## src/rtl/digit_mult_pkg.sv

```systemverilog
// rtl/digit_mult_pkg.sv - shared types and constants for the digit-serial multiplier
package digit_mult_pkg;

    // Digit width in bits; the datapath multiplies one digit of each operand per cycle
    localparam int DIGIT_W = 2;

    typedef enum logic [1:0] {
        IDLE = 2'd0,
        RUN  = 2'd1,
        DONE = 2'd2
    } state_t;

endpackage

```

## src/rtl/mult2by2.sv

```systemverilog
// rtl/mult2by2.sv - combinational digit-by-digit multiplier
module mult2by2
    import digit_mult_pkg::*;
(
    input  logic [DIGIT_W-1:0]   i_x,
    input  logic [DIGIT_W-1:0]   i_y,
    output logic [2*DIGIT_W-1:0] o_p
);

    logic [2*DIGIT_W-1:0] w_x_ext;
    logic [2*DIGIT_W-1:0] w_y_ext;

    assign w_x_ext = {{DIGIT_W{1'b0}}, i_x};
    assign w_y_ext = {{DIGIT_W{1'b0}}, i_y};

    // Full product of two digits always fits in 2*DIGIT_W bits
    assign o_p = w_x_ext * w_y_ext;

endmodule

```

## src/rtl/digit_serial_mult.sv

```systemverilog
// rtl/digit_serial_mult.sv - digit-serial unsigned multiplier; optional DIGIT_SERIAL_MULT_ZERO_SKIP_EN
module digit_serial_mult
    import digit_mult_pkg::*;
#(
    parameter int WIDTH = 8
) (
    input  logic               clk,
    input  logic               rst_n,
    input  logic               in_valid,
    output logic               in_ready,
    input  logic [WIDTH-1:0]   a,
    input  logic [WIDTH-1:0]   b,
    output logic               out_valid,
    input  logic               out_ready,
    output logic [2*WIDTH-1:0] product,
    output logic               busy
);

    // Number of digits per operand and the index width needed to walk them
    localparam int D     = WIDTH / DIGIT_W;
    localparam int IDX_W = (D > 1) ? $clog2(D) : 1;
    localparam logic [IDX_W-1:0] LAST_IDX = IDX_W'(D - 1);

    state_t                r_state;
    logic [WIDTH-1:0]      r_a;
    logic [WIDTH-1:0]      r_b;
    logic [2*WIDTH-1:0]    r_acc;
    logic [IDX_W-1:0]      r_i;
    logic [IDX_W-1:0]      r_j;
    logic                  r_in_ready;
    logic                  r_out_valid;
    logic                  r_busy;
    logic [2*WIDTH-1:0]    r_product;

    logic [DIGIT_W-1:0]    w_da;
    logic [DIGIT_W-1:0]    w_db;
    logic [2*DIGIT_W-1:0]  w_pp;
    logic [2*WIDTH-1:0]    w_pp_ext;
    logic [IDX_W:0]        w_isum;
    logic [2*WIDTH-1:0]    w_pp_shifted;
    logic [2*WIDTH-1:0]    w_acc_next;
    logic                  w_last;

    // Select digit i of a and digit j of b
    assign w_da = r_a[r_i*DIGIT_W +: DIGIT_W];
    assign w_db = r_b[r_j*DIGIT_W +: DIGIT_W];

    mult2by2 u_mult2by2 (
        .i_x (w_da),
        .i_y (w_db),
        .o_p (w_pp)
    );

    // Partial product weight is 2*(i+j): append one zero bit to i+j since DIGIT_W is 2
    assign w_isum       = {1'b0, r_i} + {1'b0, r_j};
    assign w_pp_ext     = (2*WIDTH)'(w_pp);
    assign w_pp_shifted = w_pp_ext << {w_isum, 1'b0};
    assign w_acc_next   = r_acc + w_pp_shifted;
    assign w_last       = (r_i == LAST_IDX) && (r_j == LAST_IDX);

    assign in_ready  = r_in_ready;
    assign out_valid = r_out_valid;
    assign busy      = r_busy;
    assign product   = r_product;

    // Control FSM with registered handshake outputs; walks j fastest, then i
    always_ff @(posedge clk or negedge rst_n) begin
        if (!rst_n) begin
            r_state     <= IDLE;
            r_a         <= '0;
            r_b         <= '0;
            r_acc       <= '0;
            r_i         <= '0;
            r_j         <= '0;
            r_in_ready  <= 1'b1;
            r_out_valid <= 1'b0;
            r_busy      <= 1'b0;
            r_product   <= '0;
        end else begin
            case (r_state)
                IDLE: begin
                    if (in_valid) begin
                        r_a        <= a;
                        r_b        <= b;
                        r_acc      <= '0;
                        r_i        <= '0;
                        r_j        <= '0;
                        r_in_ready <= 1'b0;
`ifdef DIGIT_SERIAL_MULT_ZERO_SKIP_EN
                        if ((a == '0) || (b == '0)) begin
                            r_state     <= DONE;
                            r_out_valid <= 1'b1;
                            r_product   <= '0;
                        end else
`endif
                        begin
                            r_state <= RUN;
                            r_busy  <= 1'b1;
                        end
                    end
                end
                RUN: begin
                    r_acc <= w_acc_next;
                    if (w_last) begin
                        r_state     <= DONE;
                        r_busy      <= 1'b0;
                        r_out_valid <= 1'b1;
                        r_product   <= w_acc_next;
                    end else if (r_j == LAST_IDX) begin
                        r_j <= '0;
                        r_i <= r_i + IDX_W'(1);
                    end else begin
                        r_j <= r_j + IDX_W'(1);
                    end
                end
                DONE: begin
                    if (out_ready) begin
                        r_state     <= IDLE;
                        r_out_valid <= 1'b0;
                        r_in_ready  <= 1'b1;
                    end
                end
                default: begin
                    r_state <= IDLE;
                end
            endcase
        end
    end

endmodule

```

## config.mk

```make
export PLATFORM = ihp-sg13g2
export DESIGN_NAME = digit_serial_mult
export DESIGN_NICKNAME = d
export VERILOG_FILES = /design/src/rtl/digit_mult_pkg.sv /design/src/rtl/mult2by2.sv /design/src/rtl/digit_serial_mult.sv
export SDC_FILE = /design/constraint.sdc
export NUM_CORES = 1
export LEC_CHECK = 0
export BUFFER_PORTS_ARGS = -buffer_cell sg13g2_buf_4
export CORE_ASPECT_RATIO = 1.25
export CORE_UTILIZATION = 35
export CTS_CLUSTER_DIAMETER = 200
export DETAILED_ROUTE_END_ITERATION = 10
export PLACE_DENSITY = 0.53
export SLEW_MARGIN = 0
export SYNTH_ARGS = -nofsm -noshare
export SYNTH_HDL_FRONTEND = slang
export SYNTH_SLANG_ARGS = --single-unit
```

## constraint.sdc

```tcl
create_clock -name clk -period 2.5 [get_ports clk]
set_input_delay 0.25 -clock clk [delete_from_list [all_inputs] [get_ports clk]]
set_output_delay 0.25 -clock clk [all_outputs]
set_load 0.1 [all_outputs]
```

### Word level (Yosys, flattened, before mapping)

Cells that the tools add are included.

| operators by class | value |
|---|---|
| reductions and logical operators | 14 |
| multiplexer cells | 22 |
| multiply operators | 1 |
| $add $sub $neg | 4 |
| eq/ne operators | 9 |
| shifts and indexed selects | 3 |

Operators with widths:

| operator | count |
|---|---|
| $pmux W16 S2 | 1 |
| $add A16 B16 Y16 | 1 |
| $mux W16 | 1 |
| $mux W2 | 8 |
| $shiftx A8 B4 Y2 | 2 |
| $shl A4 B4 Y16 | 1 |
| $reduce_and A3 Y1 | 5 |
| $ne A2 B2 Y1 const B | 5 |
| $pmux W2 S2 | 2 |
| $eq A2 B2 Y1 const B | 3 |
| $mux W1 | 6 |
| $pmux W1 S2 | 3 |
| $pmux W2 S3 | 1 |
| $reduce_and A2 Y1 | 3 |
| $reduce_bool A2 Y1 | 3 |
| $add A2 B1 Y2 const B | 2 |
| $mul A2 B2 Y4 | 1 |
| $reduce_and A4 Y1 | 1 |
| $add A2 B2 Y3 | 1 |
| $eq A2 B1 Y1 const B | 1 |
| $logic_not A2 Y1 | 1 |
| $logic_and A1 B1 Y1 | 1 |

| storage, ports and cells | value |
|---|---|
| register bits after elaboration | 57 |
| output and inout bits | 19 |

### Longest topological paths before layout

Gate-level depths: netlist of run 1.

| depth | value |
|---|---|
| word-level depth | 5 |
| mapped depth | 17 |
| gate-level depth less buffers | 12 |

### Hierarchy

A second synthesis of run 1 with hierarchy kept.

| second synthesis, totals | value |
|---|---|
| cells, all modules | 423 |
| area, all modules | 6767.3 µm² |

Modules (own cells, without submodules):

| module | cells an instance | area an instance (µm²) | instances |
|---|---|---|---|
| digit_serial_mult | 416 | 6700.2 | 1 |
| mult2by2 | 7 | 67.1 | 1 |

### Worst setup path before layout of run 1

OpenSTA, ideal clock, no wires.

| timing path | value |
|---|---|
| kind | flip-flop to flip-flop |
| start point | register r_i[0] |
| end point | register r_acc[12] |
| data required time | 2.384 ns |
| cell stages (with the launch flop) | 17 |
| setup slack | 0.041 ns |
| setup time | 0.116 ns |
| data arrival time | 2.343 ns |
| cell sequence | dfrbpq_1 > buf_16 > mux4_1 > buf_8 > and2_2 > buf_8 > xnor2_1 > o21ai_1 > nand3_1 > a221oi_1 > o21ai_1 > a221oi_1 > buf_4 > a21oi_1 > or2_1 > a221oi_1 > or3_1 |

| between the ends | value |
|---|---|
| longest elaborated chain between the ends | 5 |

Ends and longest elaborated chain:

| item | line | text |
|---|---|---|
| start, declared | digit_serial_mult.sv:28 | `logic [IDX_W-1:0] r_i;` |
| start signal, assigned | digit_serial_mult.sv:111 | `r_i <= r_i + IDX_W'(1);` |
| $shiftx A8 B4 Y2 | digit_serial_mult.sv:45 | `assign w_da = r_a[r_i*DIGIT_W +: DIGIT_W];` |
| $mul A2 B2 Y4 | mult2by2.sv:17 | `assign o_p = w_x_ext * w_y_ext;` |
| $shl A4 B4 Y16 (*) | digit_serial_mult.sv:57 | `assign w_pp_shifted = w_pp_ext << {w_isum, 1'b0};` |
| $add A16 B16 Y16 (*) | digit_serial_mult.sv:58 | `assign w_acc_next = r_acc + w_pp_shifted;` |
| $pmux W16 S2 (*) | digit_serial_mult.sv:80 | `case (r_state)` |
| end signal, assigned | digit_serial_mult.sv:103 | `r_acc <= w_acc_next;` |
| end, declared | digit_serial_mult.sv:27 | `logic [2*WIDTH-1:0] r_acc;` |

Mark *: on every way between the ends. The rest lies on a longest branch, timed or not.
A chain may end at the register's enable or synchronous reset.

### Final worst setup path of run 1

| timing path | value |
|---|---|
| start point | register r_i[0] |
| end point | register r_acc[13] |

Same word-level chain as after synthesis.

==> results of run 1 <==
metal layers:
metal | global-route usage (%) | vias to the layer above
Metal5 | 0 | -
Metal1 | - | 1913
Metal2 | 15.7 | 1598
Metal4 | 0.238 | 0
Metal3 | 9.42 | 78
sequential cells by signal, summed over array words and instances (netlist names):
name       flops
product       16
r_state        2
out_valid      1
r_j            2
in_ready       1
r_a            8
r_i            2
r_acc         16
r_b            8
busy           1
cells by family (layout without fill, tap and decap cells):
kind of cell / Yosys count / in the layout / share of synthesized area [%]
and+or+nand+nor: 192 / 192 / 23.4
AOI/OAI and AO/OA: 114 / 114 / 16.1
buffers and inverters: 59 / 163 / 7.41
DFF: 57 / 57 / 39.1
xor gates and xnor gates: 32 / 32 / 6.50
muxes: 25 / 25 / 7.46
area by class of cell:
cell class,instances,area share [%]
timing repair buffer,119,13.5
clock buffer,17,8.60
inverter,20,1.25
multi-input combinational,363,44.2
clock inverter,7,0.437
sequential,57,32.1
through the flow:
step	TNS, ns	utilization, %	cells	setup slack (ns)	power (uW)
after floorplan	0	-	479	0.0411	3790
after global routing	-0.299	44.2	583	-0.0609	6070
after detailed placement	0	39.3	541	0.00743	4310
after global placement	0	39.3	541	0.0139	4290
after CTS	0	43.4	567	0.00944	5670
final	0	44.2	583	0.119	5720
how the worst max path moves through the flow:
stage / endpoint / slack (ns) / cells after the start
CTS: r_acc[12] / 0.009 / 13
global route: r_acc[15] / -0.06 / 14
detailed placement: r_acc[14] / 0.007 / 14
global placement: r_acc[12] / 0.01 / 13
finish: r_acc[13] / 0.12 / 13
floorplan: r_acc[12] / 0.04 / 16
power by group through the flow:
stage | logic, uW | clock network, uW | registers [uW]
floorplan | 1630 | 0 | 2160
global placement | 2370 | 0 | 1920
detailed placement | 2390 | 0 | 1920
CTS | 2410 | 1340 | 1910
global route | 2740 | 1380 | 1950
finish | 2500 | 1310 | 1910
layout by cell type, fill, tap and decap left out, drive strengths merged:
cell / netlist / routed
buf: 39 / 136
o21ai: 63 / 63
nand2: 60 / 60
dfrbpq: 57 / 57
nor2: 31 / 31
inv: 20 / 27
xnor2: 25 / 25
mux2: 21 / 21
a21oi: 21 / 21
and2: 18 / 18
nor3: 16 / 16
nand3: 12 / 12
a221oi: 12 / 12
nor2b: 10 / 10
a22oi: 10 / 10
nand2b: 9 / 9
or3: 8 / 8
a21o: 8 / 8
xor2: 7 / 7
nand4: 7 / 7
and3: 6 / 6
nand3b: 6 / 6
or2: 5 / 5
mux4: 4 / 4
nor4: 3 / 3
and4: 1 / 1
worst register-to-register path: cells and delay by family (launching register included):
family	cells	stage delay, ns
and+or+nand+nor	3	0.59
AOI/OAI and AO/OA	5	0.61
muxes	1	0.26
DFF	1	0.20
xor gates and xnor gates	2	0.30
buffers and inverters	2	0.30
timing repair:
action / in CTS / in global routing
gates cloned: 0 / 0
hold buffers: 0 / 0
gates resized for setup: 0 / 14
pin swaps: 0 / 23
endpoints found under the setup margin: 2 / 14
setup buffers: 2 / 17
==> flow_metrics.py, run 1 <==
metrics = {
    "floorplanning": {
        "die_area_mm2": 0.0317,
        "dieWidth_um": 163,
        "ios": 39,
        "coreArea_mm2": 0.0197,
        "nWellTaps": 0,
        "num_rows": 41,
        "die_h_um": 195,
        "start_util_pct": 36.3,
    },
    "route": {
        "ant_nets": 0,
        "wl_per_cell_um": 24.0,
        "top_layer": "Metal4",
        "firstDrtPassIters": 4,
        "via_count": 3589,
        "wl_metal3_um": 5860,
        "via_per_inst": 6.16,
        "drtIter0Drc": 179,
        "wl_metal2_um": 7560,
        "wl_metal4_um": 588,
        "drt_wl_total_um": 14000,
        "drc": 0,
    },
    "sta": {
        "hold_viol_final": 0,
        "finalCritPeriodShare_pct": 95.2,
        "fmax_mhz": 420,
        "fin_skew_ns": 0.0117,
        "rsz0062_at_grt": "true",
        "fin_crit_ns": 2.38,
        "hold_ws_ns": 0.111,
        "drv_fanout": 1,
        "tightest_slew_ns": 0.400,
        "setup_viol": 0,
        "slew_viol_final": 0,
        "max-slew-margin-rel_pct": 84.0,
    },
    "final_layout": {
        "drive_gt1_share_pct": 13.0,
        "fin_nets": 598,
        "fillers": 1209,
        "diodes": 0,
        "final-seq-area_mm2": 0.00280,
        "multiInputGateArea_mm2": 0.00385,
        "finalInstanceArea_mm2": 0.00871,
        "synthToLayoutAreaGrowth_pct": 21.9,
    },
    "synth": {
        "synth_cells": 479,
        "synth_nets": 499,
        "ys_seq_area_share_pct": 39.1,
        "syn_area_mm2": 0.00715,
        "yosysTopAreaCell": "dfrbpq_1",
        "yosysWarnings": 1,
        "synth.most_common_cell": "o21ai_1",
        "ys_top_cells_by_area": "dfrbpq_1 39%, o21ai_1 8.0%, nand2_1 6.1%",
        "synthTopCellsByCount": "63 x o21ai_1, 60 x nand2_1, 57 x dfrbpq_1",
        "synth-seq-cells": 57,
        "synth_ff_type": "dfrbpq_1",
        "yosysTopAreaCellShare_pct": 39.1,
        "synth_cell_types": 32,
        "avgSynthCellArea_um2": 14.9,
    },
    "setup_path": {
        "crit_chain": "mux4_1 > buf_1 > and4_2 > a22oi_1 > xor2_1 > nor3_1 > o21ai_1 > a221oi_1 > buf_2 > a21oi_1 > xnor2_1 > o21ai_1 > nor2b_1",
        "r2r_slack_ns": 0.12,
        "cp_max_fo": 8,
        "crit_path_frequent_cell": "o21ai_1",
        "critPathKind": "reg2reg",
        "worstPathArrival_ns": 2.55,
        "cp_slowest_cell": "and4_2",
        "rr_startpoint": "r_i[0]",
        "cp-start-kind": "register",
        "rr_worst_depth": 13,
        "critPathTopFamily": "compound AO/OA/AOI/OAI gates",
        "startpoint": "r_i[0]",
        "max_stage_delay_ns": 0.27,
        "path_buf_inv": 2,
        "cp-end-kind": "register",
        "r2r_end": "r_acc[13]",
        "cp.required_ns": 2.67,
    },
    "clocking": {
        "cts_tree": "built",
        "cts_made_buffers": 17,
        "cts_htree_levels": 4,
        "cts-root-buf": "buf_8",
        "clkTransAtPathRegs_ns": 0.03,
        "clock_sinks": 57,
        "clock_latency_ns": 0.30,
        "clk_path_buf_depth": 2,
    },
    "power_and_ir_drop": {
        "p_leak_uw": 0.740,
        "clkPwrFrac_pct": 22.9,
        "p_seq_share_pct": 33.3,
        "switching_share_pct": 35.5,
        "power_density_mw_per_mm2": 657,
        "p_sw_uw": 2030,
        "comb_power_share_pct": 43.8,
        "p_int_uw": 3690,
        "ir_drop_v": 0.00869,
    },
    "outcome": {
        "failed_checks": "max-fanout violations",
        "status": "complete, but fails checks",
    },
    "flow_run": {
        "drv_cap": 0,
    },
    "global_routing": {
        "grt_pass1_vias": 3554,
        "grt_pass1_wl_um": 22300,
        "antenna_found_initial": 0,
        "grt_usage_pct": 6.18,
        "grt_max_degree": 17,
        "grt_overflow": 0,
    },
    "placed_design": {
        "place_area_mm2": 0.00775,
        "portBuffers": 38,
        "hpwlAfterDp_um": 11100,
        "gp_congestion": 0.489,
    },
    "min_path": {
        "hp-start": "out_ready",
        "whs_path_depth": 2,
        "hp-class": "in2reg",
        "hold_path_end": "r_state[1]",
    },
}
Power figures use the tool's default switching activity.
==> inputs of run 2 (changes only) <==
- PLACE_DENSITY: 0.53 -> 0.51
- SETUP_SLACK_MARGIN: not set -> 0.2
- clock period: 2.5 -> 2.8 ns (I/O delays scaled with it)
==> run 2 against run 1 <==
  * The flow still finishes with violations (max-fanout violations)
  * Core utilization shrank 0.14 points
  * Largest cell class unchanged
  * Cell area down 0.31%
  * Total power decreased by 10%
  * Fmax shrank 1.4%
  * Combinational power shrank 10%
  * Sequential cell count did not move
  * Final cell count down 0.86%
  * Count of clock-buffer cells in the layout stayed put
  * Worst hold slack improved by 0.024 ns
  * Non-clock buffer count fell by 5
  * Via count about the same
==> flow_metrics.py, run 2 (synthesis gave the netlist of run 1 again) <==
metrics = {
    "final_layout": {
        "drive_gt1_share_pct": 13.5,
        "final_common_cell": "buf_1",
        "fin_util_pct": 44.1,
        "fin_nets": 593,
        "final_cell_mix": "67 x buf_1, 63 x o21ai_1, 58 x nand2_1",
        "diodes": 0,
        "synthToLayoutAreaGrowth_pct": 21.5,
    },
    "min_path": {
        "whs_path_depth": 2,
        "hp-class": "in2reg",
    },
    "route": {
        "via_per_inst": 6.21,
        "drc": 0,
        "drt_wl_total_um": 14100,
        "wl_metal2_um": 7310,
        "wl_per_cell_um": 24.4,
        "wl_metal3_um": 6090,
        "via_count": 3591,
        "drtIter0Drc": 255,
        "ant_nets": 0,
        "firstDrtPassIters": 4,
        "wl_metal4_um": 713,
    },
    "outcome": {
        "status": "complete, but fails checks",
        "failed_checks": "max-fanout violations",
    },
    "power_and_ir_drop": {
        "finalPower_uw": 5140,
        "p_leak_uw": 0.741,
        "switching_share_pct": 35.7,
        "comb_power_share_pct": 43.8,
        "p_sw_uw": 1840,
        "clkPwrFrac_pct": 23.1,
        "p_int_uw": 3300,
        "p_seq_share_pct": 33.1,
        "power_density_mw_per_mm2": 592,
        "ir_drop_v": 0.00573,
    },
    "flow_run": {
        "drv_cap": 0,
    },
    "global_routing": {
        "grt_max_degree": 17,
        "antenna_found_initial": 0,
        "grt_pass1_wl_um": 22200,
        "grt_pass1_vias": 3570,
        "grt_overflow": 0,
        "grt_usage_pct": 6.17,
    },
    "setup_path": {
        "cp.required_ns": 2.97,
        "rr_worst_depth": 13,
        "max_stage_delay_ns": 0.29,
        "crit_chain": "buf_1 > xor2_1 > and2_1 > a22oi_1 > xnor2_1 > nor3_2 > o21ai_1 > a221oi_1 > buf_4 > a221oi_1 > xnor2_1 > a21oi_1 > o21ai_1",
        "critPathKind": "reg2reg",
        "cp-end-kind": "register",
        "cp-start-kind": "register",
        "cp_slowest_cell": "xor2_1",
        "worstPathArrival_ns": 2.59,
        "r2r_slack_ns": 0.38,
        "cp_max_fo": 8,
    },
    "clocking": {
        "postCtsHoldBufs": 0,
        "cts_tree": "built",
        "cts_made_buffers": 17,
        "clock_latency_ns": 0.31,
        "clkTransAtPathRegs_ns": 0.03,
        "cts-root-buf": "buf_8",
        "clk_path_buf_depth": 2,
        "cts_htree_levels": 4,
        "clock_sinks": 57,
    },
    "floorplanning": {
        "nWellTaps": 0,
        "ios": 39,
        "dieWidth_um": 163,
        "start_util_pct": 36.3,
        "num_rows": 41,
        "die_h_um": 195,
        "die_area_mm2": 0.0317,
        "coreArea_mm2": 0.0197,
    },
    "placed_design": {
        "hpwlAfterDp_um": 10800,
        "gp_congestion": 0.492,
        "portBuffers": 38,
    },
    "sta": {
        "fin_crit_ns": 2.42,
        "drv_fanout": 1,
        "setup_viol": 0,
        "finalCritPeriodShare_pct": 86.3,
        "max-slew-margin-rel_pct": 84.5,
        "hold_viol_final": 0,
        "tightest_slew_ns": 0.389,
        "slew_viol_final": 0,
        "fmax_mhz": 414,
        "fin_skew_ns": 0.0259,
        "fin_tns_setup_ns": 0,
        "rsz0062_at_grt": "false",
    },
}
[run 2: changes by cell type in the layout (fill, tap and decap cells not counted), moves of 2 or more]
cell	delta
nor3_1	-2
buf_2	-3
nor3_2	+2
and2_1	-2
buf_1	-2
and2_2	+2
[run 2: final cells by class]
| class | count | area, um^2 |
|---|---|---|
| multi-input cells | 363 | 3860 |
| inverters | 20 | 109 |
| clock inverters | 7 | 38.1 |
| flip-flops and latches | 57 | 2800 |
| repair buffers | 114 | 1130 |
| fillers | 1214 | 11000 |
| clock buffers | 17 | 749 |
[run 2: metrics by stage]
stage	hold WS [ns]	setup WS, ns	cell area, um^2	std cells
3_5_place_dp	0.278	0.161	7600	521
3_3_place_gp	0.274	0.192	7600	521
2_1_floorplan	0.272	0.341	7150	479
6_report	0.135	0.384	8690	578
5_1_grt	0.0860	0.171	8690	578
4_1_cts	0.119	0.254	8410	548
[run 2: routing by layer]
metal / GRT usage [%] / up-vias / part of all wire (%)
Metal1: - / 1913 / -
Metal2: 14.8 / 1587 / 52
Metal5: 0 / - / 0
Metal4: 0.182 / 0 / 5.1
Metal3: 10.1 / 91 / 43
[run 2: worst paths after layout]
| check | end | start |
|---|---|---|
| max | r_acc[14] | r_i[0] |
| min | r_state[1] | out_ready |
| max reg2reg | r_acc[14] | r_i[0] |
| min reg2reg | product[14] | product[14] |
| max in group asynchronous | r_a[6] | rst_n |
| min in group asynchronous | r_b[3] | rst_n |
[run 2: worst max-delay path: cells and delay by family, from the launching register on]
kind	cells	cell delay (ns)
compound gates	6	0.79
xor+xnor	3	0.67
buf+inv	2	0.33
simple gates	2	0.28
flops	1	0.24
[run 2: what timing repair did]
item	in CTS	in global routing
setup endpoints to repair	8	14
gates resized for setup	2	16
gates cloned	0	0
setup buffers	3	30
pin swaps	3	20
[run 2: power by group through the flow]
stage               clock network [uW]  logic (uW)  registers (uW)
floorplan                            0        1460            1930
global placement                     0        2040            1710
detailed placement                   0        2040            1720
CTS                               1210        2060            1710
global route                      1250        2470            1740
finish                            1190        2250            1700
